$ cat config.mk
export PLATFORM = asap7
export DESIGN_NAME = axi_read_arbiter
export DESIGN_NICKNAME = d
export VERILOG_FILES = /design/src/rtl/axi_read_arbiter.sv
export SDC_FILE = /design/constraint.sdc
export NUM_CORES = 1
export LEC_CHECK = 0
export BUFFER_PORTS_ARGS = -buffer_cell BUFx2_ASAP7_75t_R
export CORE_UTILIZATION = 30
export CORNER = TC
export CTS_BUF_LIST = BUFx8_ASAP7_75t_R
export DETAILED_ROUTE_END_ITERATION = 10
export PLACE_DENSITY_LB_ADDON = 0.3
export SYNTH_ARGS = -nofsm -noshare
export SYNTH_HDL_FRONTEND = slang
export SYNTH_SLANG_ARGS = --single-unit
$ cat constraint.sdc
# times in ps, capacitances in fF
create_clock -name clk -period 460 [get_ports clk]
set_input_delay 46 -clock clk [delete_from_list [all_inputs] [get_ports clk]]
set_output_delay 46 -clock clk [all_outputs]
set_load 5 [all_outputs]
$ cat src/rtl/axi_read_arbiter.sv
// Two-master, single-outstanding AXI read arbiter onto one slave read port.
// Define ARB_ROUND_ROBIN_EN for round-robin arbitration; otherwise master 0 always has priority.
module axi_read_arbiter (
   input  logic        clk,
   input  logic        reset_n,
   input  logic [63:0] m_araddr,
   input  logic [5:0]  m_arprot,
   input  logic [1:0]  m_arvalid,
   output logic [1:0]  m_arready,
   output logic [63:0] m_rdata,
   output logic [3:0]  m_rresp,
   output logic [1:0]  m_rvalid,
   input  logic [1:0]  m_rready,
   output logic [31:0] s_araddr,
   output logic [2:0]  s_arprot,
   output logic        s_arvalid,
   input  logic        s_arready,
   input  logic [31:0] s_rdata,
   input  logic [1:0]  s_rresp,
   input  logic        s_rvalid,
   output logic        s_rready
);

   typedef enum logic [1:0] {IDLE, ADDR, DATA} state_t;

   state_t      state_q, state_d;
   logic        g_q, g_d;
   logic        prio;
   logic        win;
   logic [31:0] addr_q, addr_d;
   logic [2:0]  prot_q, prot_d;
   logic [1:0]  arready_c;

`ifdef ARB_ROUND_ROBIN_EN
   logic p_q, p_d;

   assign prio = p_q;

   always_ff @(posedge clk or negedge reset_n) begin
      if (!reset_n) p_q <= 1'b0;
      else          p_q <= p_d;
   end
`else
   assign prio = 1'b0;
`endif

   // A lone requester wins outright; under contention the priority pointer decides.
   assign win = (m_arvalid == 2'b11) ? prio : m_arvalid[1];

   always_ff @(posedge clk or negedge reset_n) begin
      if (!reset_n) begin
         state_q <= IDLE;
         g_q     <= 1'b0;
         addr_q  <= '0;
         prot_q  <= '0;
      end else begin
         state_q <= state_d;
         g_q     <= g_d;
         addr_q  <= addr_d;
         prot_q  <= prot_d;
      end
   end

   always_comb begin
      state_d   = state_q;
      g_d       = g_q;
      addr_d    = addr_q;
      prot_d    = prot_q;
`ifdef ARB_ROUND_ROBIN_EN
      p_d       = p_q;
`endif
      arready_c = '0;
      m_rvalid  = '0;
      s_arvalid = 1'b0;
      s_rready  = 1'b0;
      case (state_q)
         IDLE: begin
            if (|m_arvalid) begin
               arready_c[win] = 1'b1;
               g_d     = win;
               addr_d  = win ? m_araddr[63:32] : m_araddr[31:0];
               prot_d  = win ? m_arprot[5:3]   : m_arprot[2:0];
               state_d = ADDR;
            end
         end
         ADDR: begin
            s_arvalid = 1'b1;
            if (s_arready) state_d = DATA;
         end
         DATA: begin
            m_rvalid[g_q] = s_rvalid;
            s_rready      = m_rready[g_q];
            if (s_rvalid && m_rready[g_q]) begin
               state_d = IDLE;
`ifdef ARB_ROUND_ROBIN_EN
               p_d     = ~g_q;
`endif
            end
         end
         default: state_d = IDLE;
      endcase
   end

   // The accept strobe is combinational from m_arvalid, so reset must mask it directly.
   assign m_arready = arready_c & {2{reset_n}};
   assign s_araddr  = addr_q;
   assign s_arprot  = prot_q;
   assign m_rdata   = {2{s_rdata}};
   assign m_rresp   = {2{s_rresp}};

endmodule

$ cat asap7_excerpts/config.mk
# From asap7/config.mk (excerpt)
# The design's config.mk overrides what is set with ?=.
export DONT_USE_CELLS          = *x1p*_ASAP7* *xp*_ASAP7*
export DONT_USE_CELLS          += SDF* ICG*
export IO_PLACER_H             ?= M4
export IO_PLACER_V             ?= M5
export MIN_ROUTING_LAYER       ?= M2
export MIN_CLK_ROUTING_LAYER   ?= M4
export MAX_ROUTING_LAYER       ?= M7
$ cat asap7_excerpts/tech.lef
# From asap7/lef/asap7_tech_1x_201209.lef (excerpt)
LAYER M1
  TYPE ROUTING ;
  DIRECTION VERTICAL ;
  PITCH 0.036 ;
  WIDTH 0.018 ;
END M1
LAYER M2
  TYPE ROUTING ;
  DIRECTION HORIZONTAL ;
  WIDTH 0.018 ;
  PITCH 0.045 0.036 ;
END M2
LAYER M3
  TYPE ROUTING ;
  DIRECTION VERTICAL ;
  PITCH 0.036 ;
  WIDTH 0.018 ;
END M3
LAYER M4
  TYPE ROUTING ;
  DIRECTION HORIZONTAL ;
  PITCH 0.048 ;
  WIDTH 0.024 ;
END M4
LAYER M5
  TYPE ROUTING ;
  DIRECTION VERTICAL ;
  PITCH 0.048 ;
  WIDTH 0.024 ;
END M5
LAYER M6
  TYPE ROUTING ;
  DIRECTION HORIZONTAL ;
  PITCH 0.064 ;
  WIDTH 0.032 ;
END M6
LAYER M7
  TYPE ROUTING ;
  DIRECTION VERTICAL ;
  PITCH 0.064 ;
  WIDTH 0.032 ;
  TYPE ROUTING ;
  DIRECTION VERTICAL ;
END M7
# From asap7/lef/asap7sc7p5t_28_R_1x_220121a.lef (excerpt)
SITE asap7sc7p5t
  CLASS CORE ;
  SIZE 0.054 BY 0.270 ;
END asap7sc7p5t
$ cat asap7_excerpts/setRC.tcl
# From asap7/setRC.tcl (excerpt)
# Resistance in kohm and capacitance in fF, per um of wire. Final timing uses extracted values instead.
set_layer_rc -layer M2 -resistance 4.62311E-02 -capacitance 1.84542E-01
set_layer_rc -layer M3 -resistance 3.63251E-02 -capacitance 1.53955E-01
set_layer_rc -layer M4 -resistance 2.03083E-02 -capacitance 1.89434E-01
set_layer_rc -layer M5 -resistance 1.93005E-02 -capacitance 1.71593E-01
set_layer_rc -layer M6 -resistance 1.18619E-02 -capacitance 1.76146E-01
set_layer_rc -layer M7 -resistance 1.25311E-02 -capacitance 1.47030E-01
set_wire_rc -signal -resistance 3.23151E-02 -capacitance 1.73323E-01
set_wire_rc -clock -resistance 5.13971E-02 -capacitance 1.44549E-01
$ cat asap7_excerpts/cells.lib
/* An excerpt, not the whole library; the values are those that the flow read. Cells: for some kinds
   of gate, the type with the most total area after synthesis of the first run. Some cells of the
   worst setup path after synthesis of the first run are included. Some of that path's arcs have
   their delay table, in full. Further tables are examples, with their first few index points only.
   All files have the units and conditions of the first. Other cells, attributes and tables are
   omitted. */
/* asap7/lib/NLDM/asap7sc7p5t_INVBUF_RVT_TT_nldm_220122.lib.gz */
library (asap7sc7p5t_INVBUF_RVT_TT_nldm_211120) {
  delay_model : table_lookup;
  capacitive_load_unit (1,ff);
  leakage_power_unit : "1pW";
  time_unit : "1ps";
  voltage_unit : "1V";
  input_threshold_pct_fall : 50;
  input_threshold_pct_rise : 50;
  nom_temperature : 25;
  nom_voltage : 0.7;
  output_threshold_pct_fall : 50;
  output_threshold_pct_rise : 50;
  slew_lower_threshold_pct_fall : 10;
  slew_lower_threshold_pct_rise : 10;
  slew_upper_threshold_pct_fall : 90;
  slew_upper_threshold_pct_rise : 90;
  operating_conditions (PVT_0P7V_25C) {
    process : 1;
    temperature : 25;
    voltage : 0.7;
  }
  lu_table_template (delay_template_7x7_x1) {
    variable_1 : input_net_transition;
    variable_2 : total_output_net_capacitance;
  }
  cell (BUFx2_ASAP7_75t_R) {
    area : 0.0729;
    leakage_power () {
      value : 136.426;
    }
    pin (Y) {
      direction : output;
      function : "A";
      max_capacitance : 92.16;
    }
    pin (A) {
      direction : input;
      capacitance : 0.534279;
    }
  }
  cell (BUFx6f_ASAP7_75t_R) {
    area : 0.1458;
    pin (Y) {
      direction : output;
      function : "A";
      max_capacitance : 184.32;
      timing () {
        related_pin : "A";
        timing_sense : positive_unate;
        timing_type : combinational;
        cell_fall (delay_template_7x7_x1) {
          index_1 ("5, 10, 20, 40, 80, 160, 320");
          index_2 ("2.88, 5.76, 11.52, 23.04, 46.08, 92.16, 184.32");
          values ( \
            "15.8558, 18.1043, 21.8641, 28.5753, 41.4033, 66.7055, 117.228", \
            "17.6858, 19.9362, 23.7036, 30.4251, 43.2495, 68.5685, 119.083", \
            "21.2604, 23.4789, 27.2467, 33.9522, 46.7578, 72.028, 122.543", \
            "27.2737, 29.6023, 33.501, 40.2615, 53.0502, 78.4474, 128.971", \
            "35.5785, 38.1133, 42.1747, 49.1103, 61.9839, 87.2891, 137.748", \
            "46.8189, 49.6562, 54.0969, 61.3466, 74.2953, 99.6163, 150.213", \
            "62.2754, 65.5446, 70.569, 78.3292, 91.6669, 116.761, 167" \
          );
        }
      }
    }
    pin (A) {
      direction : input;
      capacitance : 1.20287;
    }
  }
  cell (INVx1_ASAP7_75t_R) {
    area : 0.04374;
    pin (Y) {
      direction : output;
      function : "!A";
      max_capacitance : 46.08;
      timing () {
        related_pin : "A";
        timing_sense : negative_unate;
        timing_type : combinational;
        cell_fall (delay_template_7x7_x1) {
          index_1 ("5, 10, 20, 40, 80, 160, 320");
          index_2 ("0.72, 1.44, 2.88, 5.76, 11.52, 23.04, 46.08");
          values ( \
            "6.00518, 8.39622, 13.0781, 22.4237, 41.1426, 78.379, 153.031", \
            "7.71302, 10.1596, 14.8368, 24.1492, 42.761, 80.0613, 154.617", \
            "10.1061, 13.3743, 18.4017, 27.697, 46.399, 83.5346, 158.105", \
            "13.269, 17.8226, 24.5832, 35.049, 53.655, 90.7296, 165.181", \
            "17.3575, 23.7179, 33.1966, 47.1425, 68.0362, 105.158, 179.514", \
            "22.5185, 31.2389, 44.3655, 63.7283, 92.1292, 134.491, 208.906", \
            "28.6074, 40.4989, 58.5851, 85.3283, 124.678, 182.428, 267.697" \
          );
        }
      }
    }
    pin (A) {
      direction : input;
      capacitance : 0.619928;
    }
  }
}
/* asap7/lib/NLDM/asap7sc7p5t_OA_RVT_TT_nldm_211120.lib.gz */
library (asap7sc7p5t_OA_RVT_TT_nldm_211120) {
  cell (OA21x2_ASAP7_75t_R) {
    area : 0.10206;
    leakage_power () {
      value : 177.822;
    }
    pin (Y) {
      direction : output;
      function : "(A1 * B) + (A2 * B)";
      max_capacitance : 92.16;
    }
    pin (A1) {
      direction : input;
      capacitance : 0.554684;
    }
    pin (A2) {
      direction : input;
      capacitance : 0.584891;
    }
    pin (B) {
      direction : input;
      capacitance : 0.572654;
    }
  }
}
/* asap7/lib/NLDM/asap7sc7p5t_SEQ_RVT_TT_nldm_220123.lib */
library (asap7sc7p5t_SEQ_RVT_TT_nldm_220123) {
  lu_table_template (delay_template_7x7) {
    variable_1 : input_net_transition;
    variable_2 : total_output_net_capacitance;
  }
  power_lut_template (passive_power_template_7x1) {
    variable_1 : input_transition_time;
  }
  cell (DFFASRHQNx1_ASAP7_75t_R) {
    area : 0.37908;
    leakage_power () {
      value : 288.555;
    }
    pin (QN) {
      direction : output;
      function : "IQN";
      max_capacitance : 46.08;
      timing () {
        related_pin : "CLK";
        timing_sense : non_unate;
        timing_type : rising_edge;
        cell_rise (delay_template_7x7) {
          index_1 ("5, 10, 20, 40, 80, 160, 320");
          index_2 ("0.72, 1.44, 2.88, 5.76, 11.52, 23.04, 46.08");
          values ( \
            "51.286, 56.4726, 65.0016, 79.1087, 103.387, 149.391, 240.437", \
            "53.0107, 58.1956, 66.7304, 80.8384, 105.117, 151.12, 242.151", \
            "56.3661, 61.5683, 70.0939, 84.197, 108.496, 154.343, 245.679", \
            "61.9452, 67.1315, 75.668, 89.7751, 114.05, 160.054, 251.087", \
            "69.8395, 75.034, 83.5705, 97.6775, 121.97, 167.944, 259.157", \
            "80.5917, 85.7686, 94.3048, 108.414, 132.658, 178.637, 269.669", \
            "94.6007, 99.7828, 108.309, 122.414, 146.703, 192.672, 283.54" \
          );
        }
      }
    }
    pin (CLK) {
      direction : input;
      capacitance : 0.462899;
      internal_power () {
        when : "(!D * !RESETN * !SETN * !QN)";
        rise_power (passive_power_template_7x1) {
          index_1 ("5, 10, 20");
          values ( \
            "0.267014, 0.264108, 0.259228" \
          );
        }
      }
    }
    pin (D) {
      direction : input;
      capacitance : 0.561679;
    }
    pin (RESETN) {
      direction : input;
      capacitance : 0.73979;
    }
    pin (SETN) {
      direction : input;
      capacitance : 1.07945;
    }
    ff (IQN,IQNN) {
      clear : "!SETN";
      clocked_on : "CLK";
      next_state : "!D";
      preset : "!RESETN";
    }
  }
}
### Cells and area after synthesis of the first run, for the excerpt's cell types

Instances and area:

| cell | count | total area (µm²) |
|---|---|---|
| DFFASRHQNx1 | 38 | 14.405 |
| BUFx2 | 74 | 5.395 |
| OA21x2 | 35 | 3.572 |
| INVx1 | 41 | 1.793 |
| BUFx6f | 5 | 0.729 |
| other types (15) | 131 | 11.591 |
| total | 324 | 37.485 |

### Worst setup path after synthesis of the first run, arc by arc

No wires, ideal clock.

| start of the path | value |
|---|---|
| path type | register to register |
| launch clock arrival | 0.0 ps |

Arcs:

| cell | arc | transitions | input slew (ps) | output load (fF) | cell delay (ps) |
|---|---|---|---|---|---|
| DFFASRHQNx1 | CLK to QN | rise to rise | 0.0 | 3.14 | 64.5 |
| INVx1 | A to Y | rise to fall | 41.5 | 1.08 | 15.7 |
| OR3x1 | B to Y | fall to fall | 17.1 | 1.20 | 32.7 |
| BUFx6f | A to Y | fall to fall | 15.2 | 7.69 | 23.1 |
| BUFx6f | A to Y | fall to fall | 13.5 | 9.90 | 23.9 |
| NAND2x1 | B to Y | fall to rise | 15.9 | 0.57 | 11.4 |
| OA21x2 | B to Y | rise to rise | 16.9 | 0.56 | 22.3 |

| at the end point | value |
|---|---|
| arrival | 193.5 ps |
| data required time | 441.2 ps |
| setup slack | 247.7 ps |

==> flow_summary.html, run 1 <==
<table>
<tr><th>Metric</th><th>Value</th></tr>
<tr><th colspan="2">Outcome</th></tr>
<tr><td>Status</td><td>finished clean</td></tr>
<tr><th colspan="2">CTS</th></tr>
<tr><td>TritonCTS clock tree</td><td>done</td></tr>
<tr><td>Clk sinks</td><td>38</td></tr>
<tr><td>Count of H-tree levels built during CTS</td><td>2</td></tr>
<tr><td>Longest Clk Path Bufs</td><td>2</td></tr>
<tr><td>Worst-skew pair later-pin latency</td><td>48 ps</td></tr>
<tr><td># Post-CTS Setup Buffers</td><td>0</td></tr>
<tr><td>Cell at the root of the clock tree</td><td>BUFx8_ASAP7_75t_R</td></tr>
<tr><td>Post-CTS resize count</td><td>0</td></tr>
<tr><td>Number of buffers added by the clock tree synthesis step</td><td>5</td></tr>
<tr><td>Clock slew seen by the registers of the worst setup and hold paths</td><td>16 ps</td></tr>
<tr><td>Post-CTS Hold Fix Bufs</td><td>0</td></tr>
<tr><th colspan="2">Routing</th></tr>
<tr><td>Number of optimization iterations in the first detailed-route pass</td><td>3</td></tr>
<tr><td>Drt drc</td><td>0</td></tr>
<tr><td>Ratio of routed vias to standard cells</td><td>5.65</td></tr>
<tr><td>Final routed wirelength across all metal layers</td><td>804 um</td></tr>
<tr><td>Initial drt markers</td><td>55</td></tr>
<tr><td>Via total after detailed routing</td><td>2748</td></tr>
<tr><td>Post-DR wirelength/cell</td><td>1.65 um</td></tr>
<tr><td>Number of antenna-violating nets in the routed design</td><td>0</td></tr>
<tr><th colspan="2">Global route</th></tr>
<tr><td>Global route overflow</td><td>0</td></tr>
<tr><td>Maximum number of pins on one net before global-route repair</td><td>40</td></tr>
<tr><td>First-pass GRT wire length</td><td>1300 um</td></tr>
<tr><td>M3 GRT Util</td><td>10.6%</td></tr>
<tr><td>M2 routing resource usage after global routing</td><td>11.5%</td></tr>
<tr><td>Global routing usage summed across all routing layers</td><td>5.72%</td></tr>
<tr><td>M4 Use GR</td><td>2.46%</td></tr>
<tr><td>Via count of the first global-routing pass</td><td>2830</td></tr>
<tr><td>Gr busiest metal</td><td>M2</td></tr>
<tr><th colspan="2">Run</th></tr>
<tr><td>Number of maximum-capacitance violations</td><td>0</td></tr>
<tr><th colspan="2">Placement</th></tr>
<tr><td>DP HPWL</td><td>621 um</td></tr>
<tr><td>Port bufs</td><td>118</td></tr>
<tr><td>Gpl congestion</td><td>0.530</td></tr>
<tr><td>Placed cell area</td><td>43.6 um^2</td></tr>
<tr><th colspan="2">Synth</th></tr>
<tr><td>Number of warnings printed during yosys synthesis</td><td>1</td></tr>
<tr><td>Avg Synthesized Cell Area</td><td>0.116 um^2</td></tr>
<tr><td>Share of synthesized area occupied by flip-flops and latches</td><td>38.4%</td></tr>
<tr><td>Cell area after technology mapping</td><td>37.5 um^2</td></tr>
<tr><td>Number of register bits inferred by synthesis</td><td>38</td></tr>
<tr><td>Distinct cell type count after synthesis</td><td>20</td></tr>
<tr><td>Gate count after technology mapping</td><td>324</td></tr>
<tr><th colspan="2">Die</th></tr>
<tr><td>Number of top-level pins</td><td>221</td></tr>
<tr><td>Area enclosed by the die boundary</td><td>174 um^2</td></tr>
<tr><td>Die boundary height</td><td>13.2 um</td></tr>
<tr><td>Horiz. Die Dim</td><td>13.2 um</td></tr>
<tr><td>Starting density of the core</td><td>30.4%</td></tr>
<tr><td>Core Footprint</td><td>123 um^2</td></tr>
<tr><td>Core Rows</td><td>41</td></tr>
<tr><th colspan="2">Timing</th></tr>
<tr><td>Tightest Pin Transition</td><td>149 ps</td></tr>
<tr><td>Fin. Hold Viols</td><td>0</td></tr>
<tr><td>Worst rel slew slack</td><td>53.5%</td></tr>
<tr><td>Setup repair after global routing missed its margin</td><td>no</td></tr>
<tr><td>Top achievable clock speed</td><td>3700 MHz</td></tr>
<tr><td>Max Transition Viols Final</td><td>0</td></tr>
<tr><td>Final setup fails</td><td>0</td></tr>
<tr><td>Fin crit share</td><td>58.8%</td></tr>
<tr><td>Clock period minus worst slack</td><td>271 ps</td></tr>
<tr><td>Total Negative Setup Slacks</td><td>0 ps</td></tr>
<tr><td>Worst clock skew on the final layout</td><td>2.80 ps</td></tr>
<tr><th colspan="2">Final layout</th></tr>
<tr><td>Antenna diode instance count</td><td>0</td></tr>
<tr><td>Area growth from synthesis to layout</td><td>19.4%</td></tr>
<tr><td>Post-route design area</td><td>44.8 um^2</td></tr>
<tr><td>Number of nets in the layout</td><td>515</td></tr>
<tr><td>Fraction of final layout cells with drive strength greater than 1</td><td>41.8%</td></tr>
<tr><th colspan="2">Worst setup path</th></tr>
<tr><td>Data required time of the worst path</td><td>414 ps</td></tr>
<tr><td>Launch point of the critical path</td><td>state_q[1]$_DFFE_PN0P_</td></tr>
<tr><td>Library cell contributing the largest single delay on the critical path</td><td>DFFASRHQNx1_ASAP7_75t_R</td></tr>
<tr><td>Flop2flop setup slack</td><td>197 ps</td></tr>
<tr><td>Cell class contributing the biggest share of worst-path delay</td><td>flip-flops</td></tr>
<tr><td>Crit end category</td><td>output port</td></tr>
<tr><td>Worst path bufs/invs</td><td>2</td></tr>
<tr><td>R2R cell count</td><td>5</td></tr>
<tr><td>Total stage count of the critical path</td><td>4</td></tr>
<tr><td>Worst r2r src</td><td>state_q[0]$_DFFE_PN0P_</td></tr>
<tr><td>Ordered cell list for the critical path</td><td>INVx1 &gt; AND2x2 &gt; AND3x1 &gt; BUFx2</td></tr>
<tr><td>Reg-to-reg endpoint</td><td>s_arprot[2]$_DFFE_PN0P_</td></tr>
<tr><td>Category of the most critical setup path</td><td>flop to output port</td></tr>
<tr><td>Maximum fanout along the worst path</td><td>6</td></tr>
<tr><td>Highest cell delay on the worst timing path</td><td>75 ps</td></tr>
<tr><td>WP data arrival</td><td>225 ps</td></tr>
<tr><td>Crit start category</td><td>flop</td></tr>
<tr><td>Crit path capture</td><td>m_rvalid[0]</td></tr>
<tr><th colspan="2">Power</th></tr>
<tr><td>Largest vdd supply drop</td><td>0.00466 V</td></tr>
<tr><td>Power density over cell area</td><td>14100 mW/mm^2</td></tr>
<tr><td>Leakage power summed over all cells</td><td>30.1 nW</td></tr>
<tr><th colspan="2">Worst hold path</th></tr>
<tr><td>Worst hold path type</td><td>input pin to flop</td></tr>
</table>
[worst reg2reg max path: stages (launching register included)]
cell and delay, ps:
DFFASRHQNx1_ASAP7_75t_R 72, INVx1_ASAP7_75t_R 18, OR3x1_ASAP7_75t_R 34, BUFx3_ASAP7_75t_R 46
NAND2x1_ASAP7_75t_R 50, OA21x2_ASAP7_75t_R 25
[per-layer routing]
metal	routed length, um	part of all wire (%)
M2	295	37
M7	0	0
M5	83	10
M3	347	43
M4	74	9.2
M6	3	0.37
[worst min path at each step]
stage,from,endpoint,slack [ps],depth (start not counted)
floorplan,reset_n,g_q$_DFFE_PN0P_,25,0
detailed placement,s_arready,state_q[0]$_DFFE_PN0P_,61,2
global route,s_arready,state_q[0]$_DFFE_PN0P_,7,2
finish,s_arready,state_q[0]$_DFFE_PN0P_,8,2
CTS,s_arready,state_q[0]$_DFFE_PN0P_,7,2
global placement,s_arready,state_q[0]$_DFFE_PN0P_,61,2
[kinds of logic (layout without fill, tap and decap cells)]
| group | after synthesis | in the layout | synth area share [%] |
|---|---|---|---|
| buffers and inverters | 128 | 171 | 22.9 |
| and+or+nand+nor | 83 | 83 | 19.6 |
| AOI/OAI and AO/OA | 74 | 74 | 18.9 |
| DFF | 38 | 38 | 38.4 |
| other | 1 | 38 | 0.117 |
[state kept, by name (all words and copies together), names as in the netlist]
signal    cells
s_araddr     32
s_arprot      3
state_q       2
g_q           1
[placed cells by master (no fill, tap or decap)]
cell                     count
BUFx2_ASAP7_75t_R          118
INVx1_ASAP7_75t_R           42
AND3x1_ASAP7_75t_R          38
DFFASRHQNx1_ASAP7_75t_R     38
TIEHIx1_ASAP7_75t_R         38
AO21x1_ASAP7_75t_R          36
NAND2x1_ASAP7_75t_R         36
OA21x2_ASAP7_75t_R          35
BUFx8_ASAP7_75t_R            6
AND2x2_ASAP7_75t_R           4
BUFx3_ASAP7_75t_R            3
INVx2_ASAP7_75t_R            2
AND5x1_ASAP7_75t_R           1
AND4x1_ASAP7_75t_R           1
NOR2x1_ASAP7_75t_R           1
OR3x1_ASAP7_75t_R            1
NAND2x2_ASAP7_75t_R          1
OAI21x1_ASAP7_75t_R          1
AO22x1_ASAP7_75t_R           1
AO32x1_ASAP7_75t_R           1
[final cells by class]
cell class,instances,area [um^2]
sequential,38,14.4
fill,675,78.4
clock inverter,2,0.102
timing repair buffer,121,8.86
inverter,42,1.85
clock buffer,6,1.05
tap,82,2.39
tie,38,1.66
multi-input combinational,157,14.4
[per-stage QoR]
step	power (mW)	utilization (%)	std cells	worst slack (ps)	hold WS, ps
finish	0.631	36.4	486	189	7.75
global route	0.657	36.4	486	177	7.28
CTS	0.638	36.4	486	190	7.34
detailed placement	0.560	35.4	478	143	60.7
global placement	0.558	35.4	478	147	60.6
floorplan	0.517	-	361	248	24.8
[synthesized netlist by cell type, drive strengths merged]
cell type / n / share of area [%]
AND2: 4 / 0.93
AND3: 38 / 8.9
AND4: 1 / 0.27
AND5: 1 / 0.31
AO21: 36 / 8.4
AO22: 1 / 0.35
AO32: 1 / 0.31
BUF: 86 / 18
DFFASRHQN: 38 / 38
INV: 42 / 4.9
NAND2: 37 / 8.8
NOR2: 1 / 0.23
OA21: 35 / 9.5
OAI21: 1 / 0.31
OR3: 1 / 0.23
TIEHI: 1 / 0.12
[power by group]
part	total (mW)	switching [mW]	internal, mW
Sequential	0.214	0.0383	0.176
Combinational	0.339	0.192	0.147
Clock	0.0769	0.0317	0.0451
Note: power is estimated with default switching activity, not from simulation.
==> run 2: changes to the inputs <==
ABC_AREA = 1   (was not set)
clock period = 270 ps   (was 460 ps; I/O delays follow)
==> run 2 against run 1 <==
  * The run now ends with hold timing unresolved
  * Clock power increased by 85%
  * Utilization increased by 0.94 points
  * Cell count increased by 26%
  * Combinational power increased by 130%
  * Sequential power increased by 50%
  * Via count increased by 24%
  * Largest power group unchanged
  * Total power increased by 97%
  * Critical endpoint is now m_arready[1]
==> flow_summary.html, run 2 <==
<table>
<tr><th>Metric</th><th>Value</th></tr>
<tr><th colspan="2">Outcome</th></tr>
<tr><td>Status</td><td>complete, but fails checks</td></tr>
<tr><td>Violated checks</td><td>hold timing</td></tr>
<tr><th colspan="2">Final layout</th></tr>
<tr><td>Number of fillers in the final layout</td><td>814 (+21%)</td></tr>
<tr><td>Leading cell types in the layout, fill and taps excluded</td><td>BUFx2_ASAP7_75t_R, OAI21x1_ASAP7_75t_R, INVx1_ASAP7_75t_R</td></tr>
<tr><td>Area growth from synthesis to layout</td><td>22.8%</td></tr>
<tr><td>Flip-flop count of the largest register, all copies and words added</td><td>32 (unchanged)</td></tr>
<tr><td>Most common library cell in the layout ignoring fill and taps</td><td>BUFx2_ASAP7_75t_R</td></tr>
<tr><td>Final core utilization</td><td>37.3% (+0.94 points)</td></tr>
<tr><td>Number of nets in the layout</td><td>630 (+22%)</td></tr>
<tr><td>Fraction of final layout cells with drive strength greater than 1</td><td>39.9% (-1.9 points)</td></tr>
<tr><td>Antenna diode instance count</td><td>0 (unchanged)</td></tr>
<tr><th colspan="2">Synth</th></tr>
<tr><td>Top cell type by total area after synthesis</td><td>DFFASRHQNx1_ASAP7_75t_R</td></tr>
<tr><td>Post-synth ARST share</td><td>100% (unchanged)</td></tr>
<tr><td>Most common flop cell mapped by yosys</td><td>DFFASRHQNx1_ASAP7_75t_R</td></tr>
<tr><td>Most frequent cell after synthesis</td><td>OAI21x1_ASAP7_75t_R</td></tr>
<tr><td>Cell area after technology mapping</td><td>47.1 um^2 (+26%)</td></tr>
<tr><td>Distinct cell type count after synthesis</td><td>19 (-5.0%)</td></tr>
<tr><td>Gate count after technology mapping</td><td>398 (+23%)</td></tr>
<tr><td>Avg Synthesized Cell Area</td><td>0.118 um^2 (+2.2%)</td></tr>
<tr><td>Number of register bits inferred by synthesis</td><td>38 (unchanged)</td></tr>
<tr><td>Fraction of post-synthesis cell area in the top cell type by area</td><td>30.6% (-7.8 points)</td></tr>
<tr><td>Share of synthesized area occupied by flip-flops and latches</td><td>30.6% (-7.8 points)</td></tr>
<tr><td>Area contributors post-synth</td><td>DFFASRHQNx1_ASAP7_75t_R, OAI21x1_ASAP7_75t_R, BUFx2_ASAP7_75t_R, NAND2x2_ASAP7_75t_R, INVx1_ASAP7_75t_R</td></tr>
<tr><td>Commonest cells in the netlist</td><td>OAI21x1_ASAP7_75t_R, BUFx2_ASAP7_75t_R, INVx1_ASAP7_75t_R, DFFASRHQNx1_ASAP7_75t_R, NOR2x1_ASAP7_75t_R</td></tr>
<tr><td>Number of warnings printed during yosys synthesis</td><td>1 (unchanged)</td></tr>
<tr><th colspan="2">CTS</th></tr>
<tr><td>Worst-skew pair later-pin latency</td><td>48 ps (about the same)</td></tr>
<tr><td>Clock slew seen by the registers of the worst setup and hold paths</td><td>16 ps (about the same)</td></tr>
<tr><td>Longest Clk Path Bufs</td><td>2 (unchanged)</td></tr>
<tr><td>Number of buffers added by the clock tree synthesis step</td><td>5 (unchanged)</td></tr>
<tr><td>Post-CTS resize count</td><td>0 (unchanged)</td></tr>
<tr><td>TritonCTS clock tree</td><td>done</td></tr>
<tr><td>Clk sinks</td><td>38 (unchanged)</td></tr>
<tr><td>Count of H-tree levels built during CTS</td><td>2 (unchanged)</td></tr>
<tr><td>Cell at the root of the clock tree</td><td>BUFx8_ASAP7_75t_R</td></tr>
<tr><th colspan="2">Worst setup path</th></tr>
<tr><td>Library cell contributing the largest single delay on the critical path</td><td>DFFASRHQNx1_ASAP7_75t_R</td></tr>
<tr><td>Reg-to-reg endpoint</td><td>s_araddr[4]$_DFFE_PN0P_</td></tr>
<tr><td>Crit start category</td><td>flop</td></tr>
<tr><td>Highest cell delay on the worst timing path</td><td>68 ps (-7 ps)</td></tr>
<tr><td>Category of the most critical setup path</td><td>flop to output port</td></tr>
<tr><td>WP data arrival</td><td>222 ps (-3 ps)</td></tr>
<tr><td>Ordered cell list for the critical path</td><td>NAND2x2 &gt; INVx1 &gt; AND3x1 &gt; BUFx2</td></tr>
<tr><td>Maximum fanout along the worst path</td><td>5 (-1)</td></tr>
<tr><td>Flop2flop setup slack</td><td>52 ps (-145 ps)</td></tr>
<tr><td>Worst r2r src</td><td>state_q[1]$_DFFE_PN0P_</td></tr>
<tr><td>Data required time of the worst path</td><td>243 ps (-171 ps)</td></tr>
<tr><td>Crit end category</td><td>output port</td></tr>
<tr><td>R2R cell count</td><td>5 (unchanged)</td></tr>
<tr><th colspan="2">Global route</th></tr>
<tr><td>M4 Use GR</td><td>2.61% (+0.15 points)</td></tr>
<tr><td>M2 routing resource usage after global routing</td><td>14.2% (+2.7 points)</td></tr>
<tr><td>First-pass GRT wire length</td><td>1730 um (+33%)</td></tr>
<tr><td>Via count of the first global-routing pass</td><td>3593 (+27%)</td></tr>
<tr><td>M3 GRT Util</td><td>11.8% (+1.2 points)</td></tr>
<tr><td>Maximum number of pins on one net before global-route repair</td><td>36 (-10%)</td></tr>
<tr><td>Gr busiest metal</td><td>M2</td></tr>
<tr><td>Global routing usage summed across all routing layers</td><td>6.40% (+0.68 points)</td></tr>
<tr><td>Global route overflow</td><td>0 (unchanged)</td></tr>
<tr><th colspan="2">Timing</th></tr>
<tr><td>Max Transition Viols Final</td><td>0 (unchanged)</td></tr>
<tr><td>Fin crit share</td><td>92.2%</td></tr>
<tr><td>Clock period minus worst slack</td><td>249 ps</td></tr>
<tr><td>Tightest Pin Transition</td><td>135 ps (-13.6 ps)</td></tr>
<tr><td>Worst rel slew slack</td><td>57.8% (+4.3 points)</td></tr>
<tr><td>Worst clock skew on the final layout</td><td>1.92 ps (-0.879 ps)</td></tr>
<tr><td>Total Negative Setup Slacks</td><td>0 ps (unchanged)</td></tr>
<tr><td>Hold Slack</td><td>-0.149 ps (-7.90 ps)</td></tr>
<tr><td>Fin. Hold Viols</td><td>1 (+1)</td></tr>
<tr><td>Setup repair after global routing missed its margin</td><td>no</td></tr>
<tr><td>Final setup fails</td><td>0 (unchanged)</td></tr>
<tr><td>Top achievable clock speed</td><td>4020 MHz</td></tr>
<tr><th colspan="2">Routing</th></tr>
<tr><td>Post-DR wirelength/cell</td><td>1.73 um (+4.8%)</td></tr>
<tr><td>Number of antenna-violating nets in the routed design</td><td>0 (unchanged)</td></tr>
<tr><td>Drt drc</td><td>0 (unchanged)</td></tr>
<tr><td>Final routed wirelength across all metal layers</td><td>1060 um (+32%)</td></tr>
<tr><td>Initial drt markers</td><td>25 (-55%)</td></tr>
<tr><td>Via total after detailed routing</td><td>3407 (+24%)</td></tr>
<tr><td>Number of optimization iterations in the first detailed-route pass</td><td>3 (unchanged)</td></tr>
<tr><td>Ratio of routed vias to standard cells</td><td>5.58 (-1.4%)</td></tr>
<tr><th colspan="2">Die</th></tr>
<tr><td>Starting density of the core</td><td>30.4% (-0.071 points)</td></tr>
<tr><td>Number of top-level pins</td><td>221 (unchanged)</td></tr>
<tr><td>Area enclosed by the die boundary</td><td>211 um^2 (+21%)</td></tr>
<tr><td>Core Footprint</td><td>155 um^2 (+26%)</td></tr>
<tr><td>Horiz. Die Dim</td><td>14.5 um (+10%)</td></tr>
<tr><td>Die boundary height</td><td>14.5 um (+10%)</td></tr>
<tr><td>Core Rows</td><td>46 (+12%)</td></tr>
<tr><th colspan="2">Placement</th></tr>
<tr><td>DP HPWL</td><td>815 um (+31%)</td></tr>
<tr><td>Port bufs</td><td>118 (unchanged)</td></tr>
<tr><td>Gpl congestion</td><td>0.535 (+0.96%)</td></tr>
<tr><th colspan="2">Worst hold path</th></tr>
<tr><td>Worst hold path type</td><td>input pin to async pin</td></tr>
<tr><th colspan="2">Power</th></tr>
<tr><td>Largest vdd supply drop</td><td>0.00583 V (+25%)</td></tr>
<tr><td>Power density over cell area</td><td>21500 mW/mm^2 (+53%)</td></tr>
<tr><td>Leakage power summed over all cells</td><td>38.3 nW (+27%)</td></tr>
<tr><th colspan="2">Run</th></tr>
<tr><td>Number of maximum-capacitance violations</td><td>0 (unchanged)</td></tr>
</table>
==> run 2: cell types whose count changed after synthesis, sizes merged, moves of 2 or more <==
cell,before,now
AND3,38,2
OAI21,1,107
AOI21,0,2
OA21,35,0
AO21,36,1
INV,42,77
NAND2,37,41
NOR2,1,39
AND2,4,0
BUF,86,88
==> run 2: worst max-delay path by stage <==
stage / startpoint / end / slack [ps] / cells after the start
floorplan: state_q[0]$_DFFE_PN0P_ / g_q$_DFFE_PN0P_ / 40 / 5
global placement: state_q[0]$_DFFE_PN0P_ / s_araddr[6]$_DFFE_PN0P_ / 41 / 5
detailed placement: state_q[0]$_DFFE_PN0P_ / s_araddr[2]$_DFFE_PN0P_ / 36 / 5
CTS: state_q[0]$_DFFE_PN0P_ / m_arready[1] / 17 / 4
global route: state_q[0]$_DFFE_PN0P_ / m_arready[1] / 10 / 4
finish: state_q[0]$_DFFE_PN0P_ / m_arready[1] / 21 / 4
==> run 2: metal layers <==
metal  wire (um)  vias up
M5            70       30
M1             -     1345
M7             0        -
M4           101      138
M6             4        0
M2           427     1714
M3           456      180
==> run 2: kinds of logic (layout without fill, tap and decap cells) <==
group           Yosys count  count (layout)  synth area share, %
simple gates             84              84                 19.6
compound gates          110             110                 27.2
buf+inv                 165             249                 22.4
other cells               1              38               0.0930
flops                    38              38                 30.6
==> run 2: critical path, delay by kind of cell (launching register included) <==
family                 cells  cell delay (ps)
buffers and inverters      2               51
flip-flops                 1               68
AND/OR/NAND/NOR            2               53
==> run 2: cell type report <==
cell class                 instances  area, um^2  share of cell area [%]
inverter                          77        3.41                    5.90
clock inverter                     2       0.146                   0.252
clock buffer                       6        1.05                    1.82
multi-input combinational        194        22.1                    38.2
timing repair buffer             164        12.4                    21.4
tie                               38        1.66                    2.88
sequential                        38        14.4                    24.9
tap                               92        2.68                    4.64
==> run 2: timing repair <==
item,4_1_cts,5_1_grt
hold buffers,30,3
endpoints found under the hold margin,41,3
endpoints found under the setup margin,2,0
setup buffers,1,0
==> run 2: power by group <==
group / switching, mW / internal [mW]
sequential: 0.0293 / 0.291
combinational: 0.533 / 0.247
clock: 0.0635 / 0.0784
==> run 2: per-stage QoR <==
| stage | hold slack [ps] | instances | power (mW) | cell area (um^2) | worst slack (ps) |
|---|---|---|---|---|---|
| finish | -0.149 | 611 | 1.24 | 57.8 | 21.1 |
| global route | 1.12 | 611 | 1.30 | 57.8 | 9.78 |
| CTS | 0.0185 | 608 | 1.25 | 57.6 | 17.2 |
| detailed placement | 39.9 | 569 | 1.10 | 54.1 | 35.9 |
| global placement | 39.0 | 569 | 1.10 | 54.1 | 40.8 |
| floorplan | 5.84 | 435 | 1.00 | 48.7 | 40.1 |
